`src/rtl/ex_md_pkg.sv`:
```
// ---------------------------------------------------------------------------
// ex_md_pkg
// Shared definitions for the EX-stage multiply/divide unit:
//   - md_state_e   : control FSM states (IDLE / CALC / DONE)
//   - F3_*         : FUNC3 encodings of the M-extension operations
//   - op1_is_signed / op2_is_signed : which operand is treated as two's
//                    complement for a given FUNC3
// ---------------------------------------------------------------------------
package ex_md_pkg;

    typedef enum logic [1:0] {
        ST_IDLE = 2'd0,
        ST_CALC = 2'd1,
        ST_DONE = 2'd2
    } md_state_e;

    localparam logic [2:0] F3_MUL    = 3'b000;
    localparam logic [2:0] F3_MULH   = 3'b001;
    localparam logic [2:0] F3_MULHSU = 3'b010;
    localparam logic [2:0] F3_MULHU  = 3'b011;
    localparam logic [2:0] F3_DIV    = 3'b100;
    localparam logic [2:0] F3_DIVU   = 3'b101;
    localparam logic [2:0] F3_REM    = 3'b110;
    localparam logic [2:0] F3_REMU   = 3'b111;

    // MUL only needs the low product half, which is identical for signed and
    // unsigned operands, so it is run unsigned and never needs a fixup.
    function automatic logic op1_is_signed(input logic [2:0] f3);
        return (f3 == F3_MULH) || (f3 == F3_MULHSU) ||
               (f3 == F3_DIV)  || (f3 == F3_REM);
    endfunction

    function automatic logic op2_is_signed(input logic [2:0] f3);
        return (f3 == F3_MULH) || (f3 == F3_DIV) || (f3 == F3_REM);
    endfunction

endpackage

```
`src/rtl/md_iter_core.sv`:
```
// ---------------------------------------------------------------------------
// md_iter_core
// One iteration of the unsigned multiply / divide datapath (purely
// combinational; the accumulator registers live in the parent).
//
// Multiply (shift-add): {acc_hi, acc_lo} is the partial product with the
//   unconsumed multiplier bits in acc_lo.  If acc_lo[0] is set, operand
//   (multiplicand) is added to acc_hi, then the whole pair shifts right.
// Divide (restoring): acc_hi is the partial remainder, acc_lo holds the
//   remaining dividend bits (MSB first) and collects quotient bits at the
//   LSB.  operand is the divisor.
//
// Ports:
//   is_div      : 1 = divide step, 0 = multiply step
//   acc_hi      : high accumulator (product high / remainder)
//   acc_lo      : low accumulator  (multiplier / dividend->quotient)
//   operand     : multiplicand or divisor magnitude
//   acc_hi_next : high accumulator after this iteration
//   acc_lo_next : low accumulator after this iteration
// ---------------------------------------------------------------------------
module md_iter_core #(
    parameter int XLEN = 32
) (
    input  logic            is_div,
    input  logic [XLEN-1:0] acc_hi,
    input  logic [XLEN-1:0] acc_lo,
    input  logic [XLEN-1:0] operand,
    output logic [XLEN-1:0] acc_hi_next,
    output logic [XLEN-1:0] acc_lo_next
);

    logic [XLEN:0] mul_sum;
    logic [XLEN:0] div_shift;
    logic [XLEN:0] div_diff;
    logic          div_ge;

    always_comb begin
        mul_sum   = {1'b0, acc_hi} + (acc_lo[0] ? {1'b0, operand} : '0);
        div_shift = {acc_hi, acc_lo[XLEN-1]};
        div_diff  = div_shift - {1'b0, operand};
        // The partial remainder is always below the divisor, so the shifted
        // value is below 2*divisor.  With its MSB set it must exceed the
        // divisor; otherwise the wrap bit of the difference is the borrow.
        div_ge    = div_shift[XLEN] | ~div_diff[XLEN];

        if (is_div) begin
            if (div_ge) begin
                acc_hi_next = div_diff[XLEN-1:0];
                acc_lo_next = {acc_lo[XLEN-2:0], 1'b1};
            end else begin
                acc_hi_next = div_shift[XLEN-1:0];
                acc_lo_next = {acc_lo[XLEN-2:0], 1'b0};
            end
        end else begin
            acc_hi_next = mul_sum[XLEN:1];
            acc_lo_next = {mul_sum[0], acc_lo[XLEN-1:1]};
        end
    end

endmodule

```
`src/rtl/ex_muldiv_unit.sv`:
```
// ---------------------------------------------------------------------------
// ex_muldiv_unit
// Iterative RV32M-style multiply/divide unit for the EX stage.  Operands are
// converted to magnitudes when the op is signed, run through XLEN iterations
// of md_iter_core, and sign-corrected on the way into RESULT.  Divide by zero
// and signed overflow bypass the iterations and complete in one cycle.
//
// Ports:
//   CLK    : clock, all state changes on the rising edge
//   RESET  : synchronous active-high reset
//   START  : op request (level, held by ID/EX)
//   FUNC3  : operation select (see ex_md_pkg F3_*)
//   OP1    : rs1 value
//   OP2    : rs2 value
//   HOLD   : downstream freeze, keeps a finished result in DONE
//   FLUSH  : kill the in-flight op, back to IDLE
//   RESULT : registered result
//   VALID  : RESULT valid (high exactly in DONE)
//   STALL  : freeze IF/ID/EX while an op is being accepted or computed
//   BUSY   : FSM not in IDLE
// ---------------------------------------------------------------------------
module ex_muldiv_unit
    import ex_md_pkg::*;
#(
    parameter int XLEN  = 32,
    parameter int CNT_W = $clog2(XLEN) + 1
) (
    input  logic            CLK,
    input  logic            RESET,
    input  logic            START,
    input  logic [2:0]      FUNC3,
    input  logic [XLEN-1:0] OP1,
    input  logic [XLEN-1:0] OP2,
    input  logic            HOLD,
    input  logic            FLUSH,
    output logic [XLEN-1:0] RESULT,
    output logic            VALID,
    output logic            STALL,
    output logic            BUSY
);

    localparam logic [XLEN-1:0] MIN_NEG = {1'b1, {(XLEN-1){1'b0}}};

    md_state_e       state_reg;
    logic [2:0]      func3_reg;
    logic            neg_res_reg;   // negate product / quotient
    logic            neg_rem_reg;   // negate remainder (dividend sign)
    logic [XLEN-1:0] acc_hi_reg;
    logic [XLEN-1:0] acc_lo_reg;
    logic [XLEN-1:0] opb_reg;       // multiplicand or divisor magnitude
    logic [XLEN-1:0] result_reg;
    logic [CNT_W-1:0] cnt_reg;

    // ---------------- operand decode at acceptance ----------------
    logic            op1_neg;
    logic            op2_neg;
    logic [XLEN-1:0] op1_mag;
    logic [XLEN-1:0] op2_mag;
    logic            div_by_zero;
    logic            div_ovf;
    logic            special;
    logic [XLEN-1:0] special_result;

    always_comb begin
        op1_neg     = op1_is_signed(FUNC3) & OP1[XLEN-1];
        op2_neg     = op2_is_signed(FUNC3) & OP2[XLEN-1];
        op1_mag     = op1_neg ? -OP1 : OP1;
        op2_mag     = op2_neg ? -OP2 : OP2;

        div_by_zero = FUNC3[2] & (OP2 == '0);
        // Only the signed divide/remainder ops (FUNC3[0] = 0) can overflow.
        div_ovf     = FUNC3[2] & ~FUNC3[0] & (OP1 == MIN_NEG) & (OP2 == '1);
        special     = div_by_zero | div_ovf;

        // FUNC3[1] separates remainder from quotient within the divide group.
        if (div_by_zero) begin
            special_result = FUNC3[1] ? OP1 : '1;
        end else begin
            special_result = FUNC3[1] ? '0 : OP1;
        end
    end

    // ---------------- iteration datapath ----------------
    logic [XLEN-1:0] acc_hi_next;
    logic [XLEN-1:0] acc_lo_next;

    md_iter_core #(
        .XLEN        (XLEN)
    ) u_core (
        .is_div      (func3_reg[2]),
        .acc_hi      (acc_hi_reg),
        .acc_lo      (acc_lo_reg),
        .operand     (opb_reg),
        .acc_hi_next (acc_hi_next),
        .acc_lo_next (acc_lo_next)
    );

    // ---------------- sign fixup of the final iteration ----------------
    // Taken from the core's next-state outputs so RESULT is loaded on the
    // same edge that completes the last iteration.
    logic [2*XLEN-1:0] prod_raw;
    logic [2*XLEN-1:0] prod_fix;
    logic [XLEN-1:0]   quot_fix;
    logic [XLEN-1:0]   rem_fix;
    logic [XLEN-1:0]   final_result;

    always_comb begin
        prod_raw = {acc_hi_next, acc_lo_next};
        prod_fix = neg_res_reg ? -prod_raw : prod_raw;
        quot_fix = neg_res_reg ? -acc_lo_next : acc_lo_next;
        rem_fix  = neg_rem_reg ? -acc_hi_next : acc_hi_next;

        case (func3_reg)
            F3_MUL:                         final_result = prod_fix[XLEN-1:0];
            F3_MULH, F3_MULHSU, F3_MULHU:   final_result = prod_fix[2*XLEN-1:XLEN];
            F3_DIV, F3_DIVU:                final_result = quot_fix;
            default:                        final_result = rem_fix;
        endcase
    end

    // ---------------- control FSM ----------------
    always_ff @(posedge CLK) begin
        if (RESET) begin
            state_reg   <= ST_IDLE;
            func3_reg   <= '0;
            neg_res_reg <= 1'b0;
            neg_rem_reg <= 1'b0;
            acc_hi_reg  <= '0;
            acc_lo_reg  <= '0;
            opb_reg     <= '0;
            result_reg  <= '0;
            cnt_reg     <= '0;
        end else if (FLUSH) begin
            state_reg <= ST_IDLE;
            cnt_reg   <= '0;
        end else begin
            case (state_reg)
                ST_IDLE: begin
                    if (START) begin
                        func3_reg   <= FUNC3;
                        neg_res_reg <= op1_neg ^ op2_neg;
                        neg_rem_reg <= op1_neg;
                        acc_hi_reg  <= '0;
                        if (FUNC3[2]) begin
                            acc_lo_reg <= op1_mag;   // dividend
                            opb_reg    <= op2_mag;   // divisor
                        end else begin
                            acc_lo_reg <= op2_mag;   // multiplier
                            opb_reg    <= op1_mag;   // multiplicand
                        end
                        if (special) begin
                            result_reg <= special_result;
                            state_reg  <= ST_DONE;
                        end else begin
                            cnt_reg   <= CNT_W'(XLEN);
                            state_reg <= ST_CALC;
                        end
                    end
                end
                ST_CALC: begin
                    acc_hi_reg <= acc_hi_next;
                    acc_lo_reg <= acc_lo_next;
                    cnt_reg    <= cnt_reg - CNT_W'(1);
                    if (cnt_reg == CNT_W'(1)) begin
                        result_reg <= final_result;
                        state_reg  <= ST_DONE;
                    end
                end
                ST_DONE: begin
                    if (!HOLD) begin
                        state_reg <= ST_IDLE;
                    end
                end
                default: state_reg <= ST_IDLE;
            endcase
        end
    end

    assign RESULT = result_reg;
    assign VALID  = (state_reg == ST_DONE);
    assign BUSY   = (state_reg != ST_IDLE);
    assign STALL  = ~RESET & (((state_reg == ST_IDLE) & START & ~FLUSH) |
                              (state_reg == ST_CALC));

endmodule

```
`config.mk`:
```
export PLATFORM = ihp-sg13g2
export DESIGN_NAME = ex_muldiv_unit
export DESIGN_NICKNAME = d
export VERILOG_FILES = /design/src/rtl/ex_md_pkg.sv /design/src/rtl/md_iter_core.sv /design/src/rtl/ex_muldiv_unit.sv
export SDC_FILE = /design/constraint.sdc
export NUM_CORES = 1
export LEC_CHECK = 0
export ABC_AREA = 1
export ABC_CLOCK_PERIOD_IN_PS = 3400
export BUFFER_PORTS_ARGS = -buffer_cell sg13g2_buf_2
export CAP_MARGIN = 10
export CORE_ASPECT_RATIO = 0.5
export CORE_MARGIN = 30
export CORE_UTILIZATION = 58
export CTS_CLUSTER_SIZE = 4
export DETAILED_ROUTE_END_ITERATION = 7
export HOLD_SLACK_MARGIN = 0.03
export PLACE_DENSITY = 0.8
export SYNTH_ARGS = -nofsm -noshare
export SYNTH_HDL_FRONTEND = slang
export SYNTH_SLANG_ARGS = --single-unit
```
`constraint.sdc`:
```
create_clock -name CLK -period 3.4 [get_ports CLK]
set_input_delay 0.17 -clock CLK [delete_from_list [all_inputs] [get_ports CLK]]
set_output_delay 0.17 -clock CLK [all_outputs]
set_load 0.02 [all_outputs]
```
# Word level (Yosys, flattened, before mapping)
# Index checks and enable logic that the tools add are counted.
[totals]
register_bits = 141
inputBits = 72
output_inout_bits = 35
[classes]
n_addsub = 8
eq_ne = 19
n_mux = 32
bitwise = 17
reduce_logical = 18
[ops]
columns = ["operator", "count"]
rows = [
  ["$mux 32", 18],
  ["$pmux 32 s2", 3],
  ["$neg 32->32", 4],
  ["$pmux 32 s3", 1],
  ["$eq 32x32->1 const B", 2],
  ["$mux 64", 1],
  ["$neg 64->64", 1],
  ["$add 32x33->33", 1],
  ["$sub 33x32->33", 1],
  ["$logic_not 32->1", 1],
  ["$eq 3x3->1 const B", 4],
  ["$mux 6", 2],
  ["$pmux 6 s2", 1],
  ["$reduce_and 3->1", 4],
  ["$ne 2x2->1 const B", 5],
  ["$and 1x1->1", 9],
  ["$eq 3x2->1 const B", 3],
  ["$mux 2", 4],
  ["$eq 3x1->1 const B", 2],
  ["$eq 6x1->1 const B", 1],
  ["$pmux 2 s3", 1],
  ["$sub 6x1->6 const B", 1],
  ["$logic_or 1x1->1", 5],
  ["$reduce_and 5->1", 1],
  ["11 further kinds", 18],
]

# Depth between registers and ports, before layout
# Gate-level depths: netlist of the first run.
[depth]
ltp_word = 10
depth_mapped = 56
mapped_depth_nobuf = 55

# Hierarchy
# Synthesis of the first run repeated with hierarchy kept, for this count alone.
[unflattened]
cells_unflattened = 2582
area_unflattened_um2 = 28780.6
[by_module_without_submodules]
columns = ["module", "instances", "cells_per_inst", "area_each_um2", "seq_area_each_um2"]
rows = [
  ["ex_muldiv_unit", 1, 1784, 21864.5, 6907.4],
  ["md_iter_core", 1, 798, 6916.1, 0.0],
]

# Worst setup path before layout of the first run
# No wires, ideal clock.
[synth_path]
path_kind = "register to register"
startpoint = "register acc_hi_reg[0]"
endpoint = "register result_reg[28], in the netlist RESULT[28]"
setup_ps = 121
t_arrival_ps = 3402
setup_slack_ps = -123
path_stages_with_launch = 50
n_path_buf = 4
synth_period_minus_slack_ps = 3523
cell_sequence = "dfrbpq_1 > buf_16 > nor2_2 > o21ai_1 > nand2_2 > nand2_2 > nand3_1 > nand2_2 > nand3_1 > nand2_2 > nand3_1 > nand2_2 > nand3_1 > nand2_2 > nand3_1 > nand2_2 > nand3_1 > nand2_2 > [14 not listed] > xnor2_1 > nand2_1 > nand2_1 > buf_1 > nand2_2 > nor2_2 > nand2_2 > nor2_2 > buf_8 > nand2_2 > inv_4 > nand4_1 > nand2_1 > xnor2_1 > a21oi_2 > nand2_2 > nand2_2 > a21oi_2"
[synth_via]
elab_chain_len = 10
word_cells_on_any_way = 17
[synth_rtl]
columns = ["element", "line", "text"]
rows = [
  ["from (decl)", "ex_muldiv_unit.sv:48", "logic [XLEN-1:0] acc_hi_reg;"],
  ["from (signal assigned)", "ex_muldiv_unit.sv:161", "acc_hi_reg <= acc_hi_next;"],
  ["$sub 33x32->33", "md_iter_core.sv:40", "div_diff = div_shift - {1'b0, operand};"],
  ["$not 1->1", "md_iter_core.sv:44", "div_ge = div_shift[XLEN] | ~div_diff[XLEN];"],
  ["$or 1x1->1", "md_iter_core.sv:44", ""],
  ["$mux 1 or $mux 32 (tied branches)", "md_iter_core.sv:47", "if (div_ge) begin"],
  ["$mux 32", "md_iter_core.sv:46", "if (is_div) begin"],
  ["$neg 64->64 (tied with other cells)", "ex_muldiv_unit.sv:109", "prod_fix = neg_res_reg ? -prod_raw : prod_raw;"],
  ["$mux 64 (tied with other cells)", "ex_muldiv_unit.sv:109", ""],
  ["$pmux 32 s3 *", "ex_muldiv_unit.sv:113", "case (func3_reg)"],
  ["$mux 32 *", "ex_muldiv_unit.sv:164", "if (cnt_reg == CNT_W'(1)) begin"],
  ["$pmux 32 s2 *", "ex_muldiv_unit.sv:137", "case (state_reg)"],
  ["to (signal assigned)", "ex_muldiv_unit.sv:152", "result_reg <= special_result;"],
  ["to (signal assigned)", "ex_muldiv_unit.sv:165", "result_reg <= final_result;"],
  ["to (decl)", "ex_muldiv_unit.sv:51", "logic [XLEN-1:0] result_reg;"],
]
# Every way passes the cells marked *; elsewhere a longest branch is shown, timed or not. The select of a mux whose other input is x is not followed.
# A chain may end at the register's enable or synchronous reset.

# Worst setup path in the final report of the first run
[layout_path]
startpoint = "register acc_hi_reg[0]"
endpoint = "register result_reg[31], in the netlist RESULT[31]"
# The elaborated chain is that of the path after synthesis.

==> impl_metrics.yaml, run 1 <==
critical_path:
  worstSetupEndpointType: "register"
  r2r_setup_slack_ps: -1500
  crit_path_frequent_cell: "nand2_2"
  cp_data_arrival_time_ps: 5070
  criticalPathCategory: "reg2reg"
  max_stage_delay_ps: 220
  r2r-end: "RESULT[31]"
  crit_cells: 51
  critPathLaunch: "acc_hi_reg[0]"
  reg2reg_from: "acc_hi_reg[0]"
  cpMaxStageDelayCell: "dfrbpq_2"
  crit_path_end: "RESULT[31]"
  critPathTopFamily: "simple AND/OR/NAND/NOR gates"
  cp_max_fo: 3
  crit_buf_inv: 17
  required_ps: 3570
  rr_worst_depth: 51
  start_kind: "register"
power:
  power_frac_clock: 0.387
  switching_power_mw: 2.39
  leakage_nw: 1050
  power_density_nw_per_um2: 185
  swShare: 0.311
  vdd_drop_max_mv: 6.54
  power_mw: 7.70
  power.internal_mw: 5.30
  p_seq_frac: 0.310
  p_comb_frac: 0.303
drt:
  routed_wl_um: 141000
  ant_nets: 0
  vias_per_cell: 7.56
  wl_per_cell_um: 37.4
  first_pass_iters: 7
  drc: 0
  drtIter0Drc: 5412
  via_count: 28500
floorplanning:
  die_w_um: 381
  rows: 42
  initial_core_util: 0.587
  dieArea_um2: 84000
  io_pins: 107
  die_h_um: 220
  n_tap_cell: 0
  core-area_um2: 50900
grt:
  first_global_vias: 22900
  grt.total_usage: 0.175
  grt_max_degree: 17
  grt_overflow: 0
  grt_first_pass_wirelength_um: 169000
  antenna_found_initial: 0
sta:
  worstMarginPinSlew_ps: 816
  skew_ps: 20.4
  drv_slew: 0
  drv_fanout: 1
  layout_setup_ws_ps: -1500
  period_needed_ps: 4900
  finalCritPeriodShare: 1.44
  slew-limit-headroom: 0.674
  setup_viol: 90
  timing.hold.ws_ps: 105
  finalHoldViolCount: 0
  timing.fmax_ghz: 0.204
  rsz0062_at_grt: "yes"
synth:
  syn_area_um2: 29900
  yosysWarnings: 1
  synth-seq-area-share: 0.231
  ys.flop_type: "dfrbpq_1"
  synthCells: 2583
  ys_seq_elements: 141
  avgSynthCellArea_um2: 11.6
  synth_cell_types: 39
clocking:
  cts_tree: "done"
  root_buffer: "buf_16"
  ctsLongestPathBuffers: 3
  clk-insertion-delay-late_ps: 310
  cts_made_buffers: 49
  clk_pin_slew_worst_paths_ps: 20
  htree_levels: 5
  cts_num_sinks: 141
layout:
  fin_nets: 3831
  fin_area_um2: 41700
  fin_cells: 3770
  antenna_cells: 0
  layout-drive-gt1-share: 0.215
  area_growth_pct: 39.5
placed_design:
  gp_congestion: 0.584
  placed_area_um2: 33300
  dp.cells: 3192
  io_buffers: 106
  place_hpwl_um: 70700
  dp_slack_ps: -744
worst_hold_path:
  worstHoldPathType: "in2reg"
status:
  status: "finished with violations"
  violations: "fanout limit, setup timing"
run:
  maxCapViolCount: 0
==> cell usage in the layout (no fill, tap or decap), drive strengths merged, types with 22 or more instances in the layout <==
cell    Yosys  routed
xor2       27      27
nor2      268     268
nand3     131     131
a22oi      22      22
inv       294     307
nor3       65      65
nor2b      48      48
dfrbpq    141     141
nand2     485     485
a221oi     57      57
nand3b     29      29
tiehi       1     141
nand2b     55      55
a21oi     351     351
o21ai     243     243
buf       232    1265
xnor2      98      98
==> worst min-delay path by stage <==
stage / to / start / slack [ps] / cells after the start
4_1_cts: state_reg[1] / HOLD / 60 / 3
6_report: state_reg[1] / HOLD / 110 / 3
3_3_place_gp: RESULT[19] / RESULT[19] / 290 / 2
5_1_grt: state_reg[1] / HOLD / 90 / 3
3_5_place_dp: RESULT[19] / RESULT[19] / 290 / 2
2_1_floorplan: state_reg[0] / START / 280 / 2
==> area by class of cell <==
type | count | area [µm²]
Multi-Input combinational cell | 1915 | 19000
Clock buffer | 49 | 2220
Fill cell | 1438 | 9240
Inverter | 294 | 1900
Clock inverter | 13 | 70.8
Tie cell | 141 | 1020
Sequential cell | 141 | 6920
Timing Repair Buffer | 1217 | 10600
==> synth_stat cells (all sizes together), types with 14 or more instances <==
cell    number  share of area
xnor2       98          0.048
buf        232           0.11
nand3      131          0.040
nor3        65          0.023
nand4       14         0.0051
xor2        27          0.013
o21ai      243          0.074
nand2b      55          0.017
nand3b      29          0.012
a221oi      57          0.028
nand2      485           0.13
dfrbpq     141           0.23
inv        294          0.059
nor2       268          0.070
a22oi       22         0.0080
nor2b       48          0.016
a21oi      351           0.11
==> per-stage QoR <==
step	TNS [ps]	utilization
final	-69810	0.819
after global routing	-69810	0.819
after CTS	-16680	0.776
after detailed placement	-20450	0.654
after global placement	-11820	0.654
after floorplan	-738	-
==> logic make-up after synthesis <==
kind of cell | Yosys count | share of synthesized area
other cells | 1 | 0.000243
compound gates | 681 | 0.223
simple gates | 1109 | 0.316
buf+inv | 526 | 0.169
flops | 141 | 0.231
xor+xnor | 125 | 0.0608
==> worst reg2reg max path, delay by kind of cell, from the launching register on <==
| family | cells | stage delay [ps] |
|---|---|---|
| buf+inv | 17 | 1270 |
| compound gates | 2 | 230 |
| simple gates | 32 | 3030 |
| flops | 1 | 220 |
==> layer usage <==
metal   global-route usage  wire (µm)  up-vias
Metal3               0.267      52500     4699
Metal2               0.393      46900    12100
Metal1                   -          -    10700
Metal5             0.00924       7360        -
Metal4              0.0493      34300      926
==> power by group through the flow <==
stage          clock, mW  sequential (mW)  combinational, mW
4_1_cts             2.86             2.37               1.69
6_report            2.98             2.38               2.33
3_3_place_gp           0             2.38               1.39
5_1_grt             3.01             2.38               2.37
2_1_floorplan          0             2.37               1.04
3_5_place_dp           0             2.38               1.42
==> repair_timing <==
action | in CTS | in global routing
setup buffers | 476 | 183
pin swaps | 135 | 203
hold endpoints to repair | 1 | 0
hold buffers | 1 | 0
endpoints found under the setup margin | 43 | 88
resized for setup | 137 | 317
Power figures use the tool's default switching activity.
==> inputs of run 2 (changes only) <==
--- a/config.mk
+++ b/config.mk
@@ -5,17 +5,17 @@
 export SDC_FILE = /design/constraint.sdc
 export NUM_CORES = 1
 export LEC_CHECK = 0
-export ABC_AREA = 1
+export ABC_AREA = 0
 export ABC_CLOCK_PERIOD_IN_PS = 3400
 export BUFFER_PORTS_ARGS = -buffer_cell sg13g2_buf_2
 export CAP_MARGIN = 10
 export CORE_ASPECT_RATIO = 0.5
 export CORE_MARGIN = 30
-export CORE_UTILIZATION = 58
+export CORE_UTILIZATION = 30
 export CTS_CLUSTER_SIZE = 4
 export DETAILED_ROUTE_END_ITERATION = 7
 export HOLD_SLACK_MARGIN = 0.03
-export PLACE_DENSITY = 0.8
+export SETUP_SLACK_MARGIN = 0.15
 export SYNTH_ARGS = -nofsm -noshare
 export SYNTH_HDL_FRONTEND = slang
 export SYNTH_SLANG_ARGS = --single-unit
==> impl_metrics.yaml, run 2 <==
layout:
  seqCellArea_um2: 6940
  final_cell_mix: "buf_1 (409), nor2_1 (380), a21oi_1 (263)"
  fin_cells: 3314
  area_growth_pct: 12.6
  fin_area_um2: 39300
  final_common_cell: "buf_1"
  layout-drive-gt1-share: 0.112
  multiInputGateArea_um2: 23500
  antenna_cells: 0
  fin_nets: 3375
  fillers: 7681
  utilization: 0.343
grt:
  antenna_found_initial: 0
  grt.total_usage: 0.0792
  grt_first_pass_wirelength_um: 151000
  grt_max_degree: 17
  first_global_vias: 20500
  grt_overflow: 0
critical_path:
  critPathTopFamily: "compound AO/OA/AOI/OAI gates"
  max_stage_delay_ps: 290
  worstSetupEndpointType: "register"
  cp_cell_sequence: "buf_1, nand2b_1, a21oi_2, o21ai_1, and4_2, a21o_2, buf_1, a21oi_1, xnor2_1, mux2_2, or4_1, nor4_2, buf_2, nand2_2, buf_1, or4_1, a221oi_1, o21ai_1, a21oi_1"
  cp_data_arrival_time_ps: 3460
  start_kind: "register"
  crit_buf_inv: 4
  cpMaxStageDelayCell: "and4_2"
  criticalPathCategory: "reg2reg"
  cp_max_fo: 8
  required_ps: 3570
  crit_path_frequent_cell: "buf_1"
drt:
  routed_wl_um: 106000
  vias_per_cell: 6.83
  wl_per_cell_um: 31.9
  ant_nets: 0
  via_count: 22600
  metal3_wirelength_um: 46600
  first_pass_iters: 5
  wl_metal2_um: 49300
  dr_wl_metal4_um: 9030
  drtIter0Drc: 1953
  drc: 0
floorplanning:
  rows: 63
  die_w_um: 543
  io_pins: 107
  dieArea_um2: 163000
  core-area_um2: 115000
  die_h_um: 301
  initial_core_util: 0.304
  n_tap_cell: 0
sta:
  layout_setup_ws_ps: 103
  finalHoldViolCount: 0
  finalCritPeriodShare: 0.970
  slew-limit-headroom: 0.802
  worstMarginPinSlew_ps: 496
  rsz0062_at_grt: "yes"
  timing.fmax_ghz: 0.303
  setup_viol: 0
  fin_setup_tns_ps: 0
  period_needed_ps: 3300
  timing.hold.ws_ps: 98.3
  drv_fanout: 1
  skew_ps: 31.3
  drv_slew: 0
placed_design:
  place_hpwl_um: 86200
  placed_area_um2: 35200
  dp.cells: 3098
  io_buffers: 106
  dp_slack_ps: -200
  gp_congestion: 0.546
clocking:
  cts_tree: "done"
  cts_made_buffers: 49
  clk_pin_slew_worst_paths_ps: 20
  root_buffer: "buf_16"
  clk-insertion-delay-late_ps: 320
  htree_levels: 5
  cts_num_sinks: 141
  ctsLongestPathBuffers: 3
status:
  violations: "fanout limit"
  status: "finished with violations"
synth:
  synth_cell_types: 41
  synth_top_area_cell: "dfrbpq_1"
  synth_top_area_frac: 0.198
  synth.most_common_cell: "nor2_1"
  ys.flop_type: "dfrbpq_1"
  synth_area_leaders: "dfrbpq_1 (20%), nor2_1 (7.9%), a21oi_1 (7.1%), o21ai_1 (6.8%), mux2_1 (5.9%)"
  syn_area_um2: 34900
  ys_top_cells_by_count: "nor2_1 (382), a21oi_1 (272), o21ai_1 (260)"
  ys_seq_elements: 141
  synthCells: 2934
  synth-seq-area-share: 0.198
  yosysWarnings: 1
  avgSynthCellArea_um2: 11.9
power:
  vdd_drop_max_mv: 9.27
  leakage_nw: 4890
  power_density_nw_per_um2: 171
  power_mw: 6.74
run:
  maxCapViolCount: 0
worst_hold_path:
  worstHoldPathType: "in2reg"
==> run 2: logic make-up after synthesis <==
| logic type | Yosys count | share of synthesized area |
|---|---|---|
| flops | 141 | 0.198 |
| simple gates | 1225 | 0.310 |
| xor+xnor | 186 | 0.0773 |
| other cells | 1 | 0.000208 |
| buf+inv | 516 | 0.138 |
| compound gates | 751 | 0.218 |
| mux | 114 | 0.0592 |
==> run 2: per-layer routing <==
metal,share of wire,global-route usage,vias to the layer above
Metal1,-,-,10700
Metal2,0.47,0.190,10600
Metal3,0.44,0.127,1290
Metal4,0.085,0.00508,38
Metal5,0.0082,0.00168,-
==> run 2: cell type report <==
type	count	area share
Sequential cell	141	0.176
Timing Repair Buffer	607	0.130
Multi-Input combinational cell	2276	0.597
Inverter	87	0.0122
Clock buffer	49	0.0565
Tie cell	141	0.0260
Clock inverter	13	0.00180
==> run 2: final timing paths <==
path                            cells after the start      startpoint  slack [ps]          end
worst max-delay path                               19  acc_hi_reg[21]         100   RESULT[31]
worst min-delay path                                3         OP2[31]         100  opb_reg[31]
worst max register to register                     19  acc_hi_reg[21]         100   RESULT[31]
worst min register to register                      2      RESULT[26]         300   RESULT[26]
==> run 2: what timing repair did <==
item,in CTS,in global routing
hold buffers,1,2
setup buffers,39,112
gates resized for setup,19,128
pin swaps,25,119
endpoints found under the hold margin,1,2
endpoints found under the setup margin,20,32
==> run 2: power by group <==
part | total, mW | switching [mW] | internal [mW]
registers | 2.38 | 0.0484 | 2.33
logic | 1.48 | 0.892 | 0.583
clock network | 2.89 | 0.786 | 2.10
total | 6.74 | 1.73 | 5.01
==> run 2: tightest hold or removal path, cell delays in order <==
cell and delay [ps]:
buf_2 80, nand3_1 60, a21oi_1 60
==> inputs of run 3 (changes only) <==
--- a/config.mk
+++ b/config.mk
@@ -10,12 +10,12 @@
 export BUFFER_PORTS_ARGS = -buffer_cell sg13g2_buf_2
 export CAP_MARGIN = 10
 export CORE_ASPECT_RATIO = 0.5
-export CORE_MARGIN = 30
 export CORE_UTILIZATION = 30
+export CTS_CLUSTER_DIAMETER = 120
 export CTS_CLUSTER_SIZE = 4
 export DETAILED_ROUTE_END_ITERATION = 7
 export HOLD_SLACK_MARGIN = 0.03
-export SETUP_SLACK_MARGIN = 0.15
+export SETUP_SLACK_MARGIN = 0.2
 export SYNTH_ARGS = -nofsm -noshare
 export SYNTH_HDL_FRONTEND = slang
 export SYNTH_SLANG_ARGS = --single-unit
==> impl_metrics.yaml, run 3 (synthesis results as in run 2) <==
power:
  power_density_nw_per_um2: 171
  vdd_drop_max_mv: 7.23
  leakage_nw: 4900
  power_mw: 6.71
worst_hold_path:
  min-delay-start: "FUNC3[1]"
  worstHoldPathType: "in2reg"
grt:
  grt.total_usage: 0.0890
  antenna_found_initial: 0
  grt_overflow: 0
  grt_first_pass_wirelength_um: 150000
  grt_max_degree: 17
  first_global_vias: 20700
sta:
  timing.fmax_ghz: 0.319
  period_needed_ps: 3140
  skew_ps: 15.7
  drv_slew: 0
  finalHoldViolCount: 0
  fin_setup_tns_ps: 0
  rsz0062_at_grt: "yes"
  worstMarginPinSlew_ps: 450
  finalCritPeriodShare: 0.923
  drv_fanout: 1
  slew-limit-headroom: 0.821
  setup_viol: 0
critical_path:
  cp_max_fo: 8
  reg2reg_from: "opb_reg[22]"
  worstSetupEndpointType: "register"
  start_kind: "register"
  crit_path_end: "RESULT[15]"
  required_ps: 3570
  r2r_setup_slack_ps: 260
  r2r-end: "RESULT[15]"
  criticalPathCategory: "reg2reg"
  cp_data_arrival_time_ps: 3310
  rr_worst_depth: 21
  critPathLaunch: "opb_reg[22]"
clocking:
  cts_tree: "done"
  cts_num_sinks: 141
  clk_pin_slew_worst_paths_ps: 20
  ctsLongestPathBuffers: 3
  htree_levels: 5
  clk-insertion-delay-late_ps: 310
  root_buffer: "buf_16"
  cts_made_buffers: 49
drt:
  wl_per_cell_um: 31.2
  via_count: 22500
  first_pass_iters: 7
  drtIter0Drc: 1796
  drc: 0
  vias_per_cell: 6.81
  routed_wl_um: 103000
  ant_nets: 0
floorplanning:
  initial_core_util: 0.304
  io_pins: 107
  core-area_um2: 115000
  die_w_um: 518
  rows: 63
  dieArea_um2: 143000
  die_h_um: 276
  n_tap_cell: 0
layout:
  final_cell_mix: "buf_1 (387), nor2_1 (380), o21ai_1 (260)"
  fin_nets: 3359
  final_common_cell: "buf_1"
  area_growth_pct: 12.6
  fin_cells: 3298
  antenna_cells: 0
  layout-drive-gt1-share: 0.121
placed_design:
  place_hpwl_um: 83900
  dp.cells: 3098
  gp_congestion: 0.549
  io_buffers: 106
run:
  maxCapViolCount: 0
status:
  status: "finished with violations"
  violations: "fanout limit"
## run 3: cell types whose count changed in the layout (fill, tap and decap cells not counted), sizes merged
cell | before | now
buf | 653 | 638
dlygate4sd3 | 3 | 2
## run 3: final cells by class
cell class | instances | area [µm²]
timing repair buffer | 591 | 5040
inverter | 87 | 483
sequential | 141 | 6970
clock buffer | 49 | 2220
fill | 7637 | 75500
tie | 141 | 1020
multi-input combinational | 2276 | 23500
clock inverter | 13 | 70.8
## run 3: metal layers
metal	wire [µm]	track usage	up-vias	share of wire
Metal5	1100	0.00278	-	0.011
Metal2	47800	0.209	10400	0.46
Metal3	45400	0.144	1296	0.44
Metal1	-	-	10700	-
Metal4	8750	0.00591	44	0.085
## run 3: worst min-delay path by stage
stage	end	slack, ps	cells past startpoint
2_1_floorplan	cnt_reg[4]	280	2
3_3_place_gp	RESULT[13]	290	2
3_5_place_dp	RESULT[13]	290	2
4_1_cts	func3_reg[0]	40	3
5_1_grt	func3_reg[1]	40	3
6_report	func3_reg[1]	100	3
## run 3: worst max-delay path, stage by stage, from the launching register on
cell and delay, ps:
dfrbpq_1 220, nor2b_2 200, a21oi_2 90, o21ai_1 130, buf_2 130, and4_2 240, a21o_2 160, buf_4 130
a21oi_1 80, xnor2_1 100, mux2_2 190, or4_1 260, nor4_2 130, buf_2 130, buf_1 90, nor2_1 50
xnor2_1 130, a221oi_1 190, a221oi_1 150, buf_1 100, a21oi_1 70, nor2_1 40
## run 3: power by group
group | total, mW | internal [mW] | switching, mW
Sequential | 2.38 | 2.33 | 0.0476
Clock | 2.89 | 2.10 | 0.790
Combinational | 1.44 | 0.565 | 0.874
Total | 6.71 | 4.99 | 1.71
## run 3: stage by stage
| stage | hold slack [ps] | utilization | setup WS, ps | area (µm²) |
|---|---|---|---|---|
| after floorplan | 277 | - | 449 | 35900 |
| after global placement | 286 | 0.306 | -26.1 | 35200 |
| after detailed placement | 287 | 0.306 | -42.4 | 35200 |
| after CTS | 41.3 | 0.329 | 200 | 37800 |
| after global routing | 42.5 | 0.343 | 124 | 39300 |
| final | 101 | 0.343 | 263 | 39300 |
## run 3: timing repair
item	in CTS	in global routing
hold buffers	1	1
hold endpoints to repair	3	1
pin swaps	20	110
cloned	0	0
endpoints found under the setup margin	16	29
setup buffers	22	114
gates resized for setup	17	163
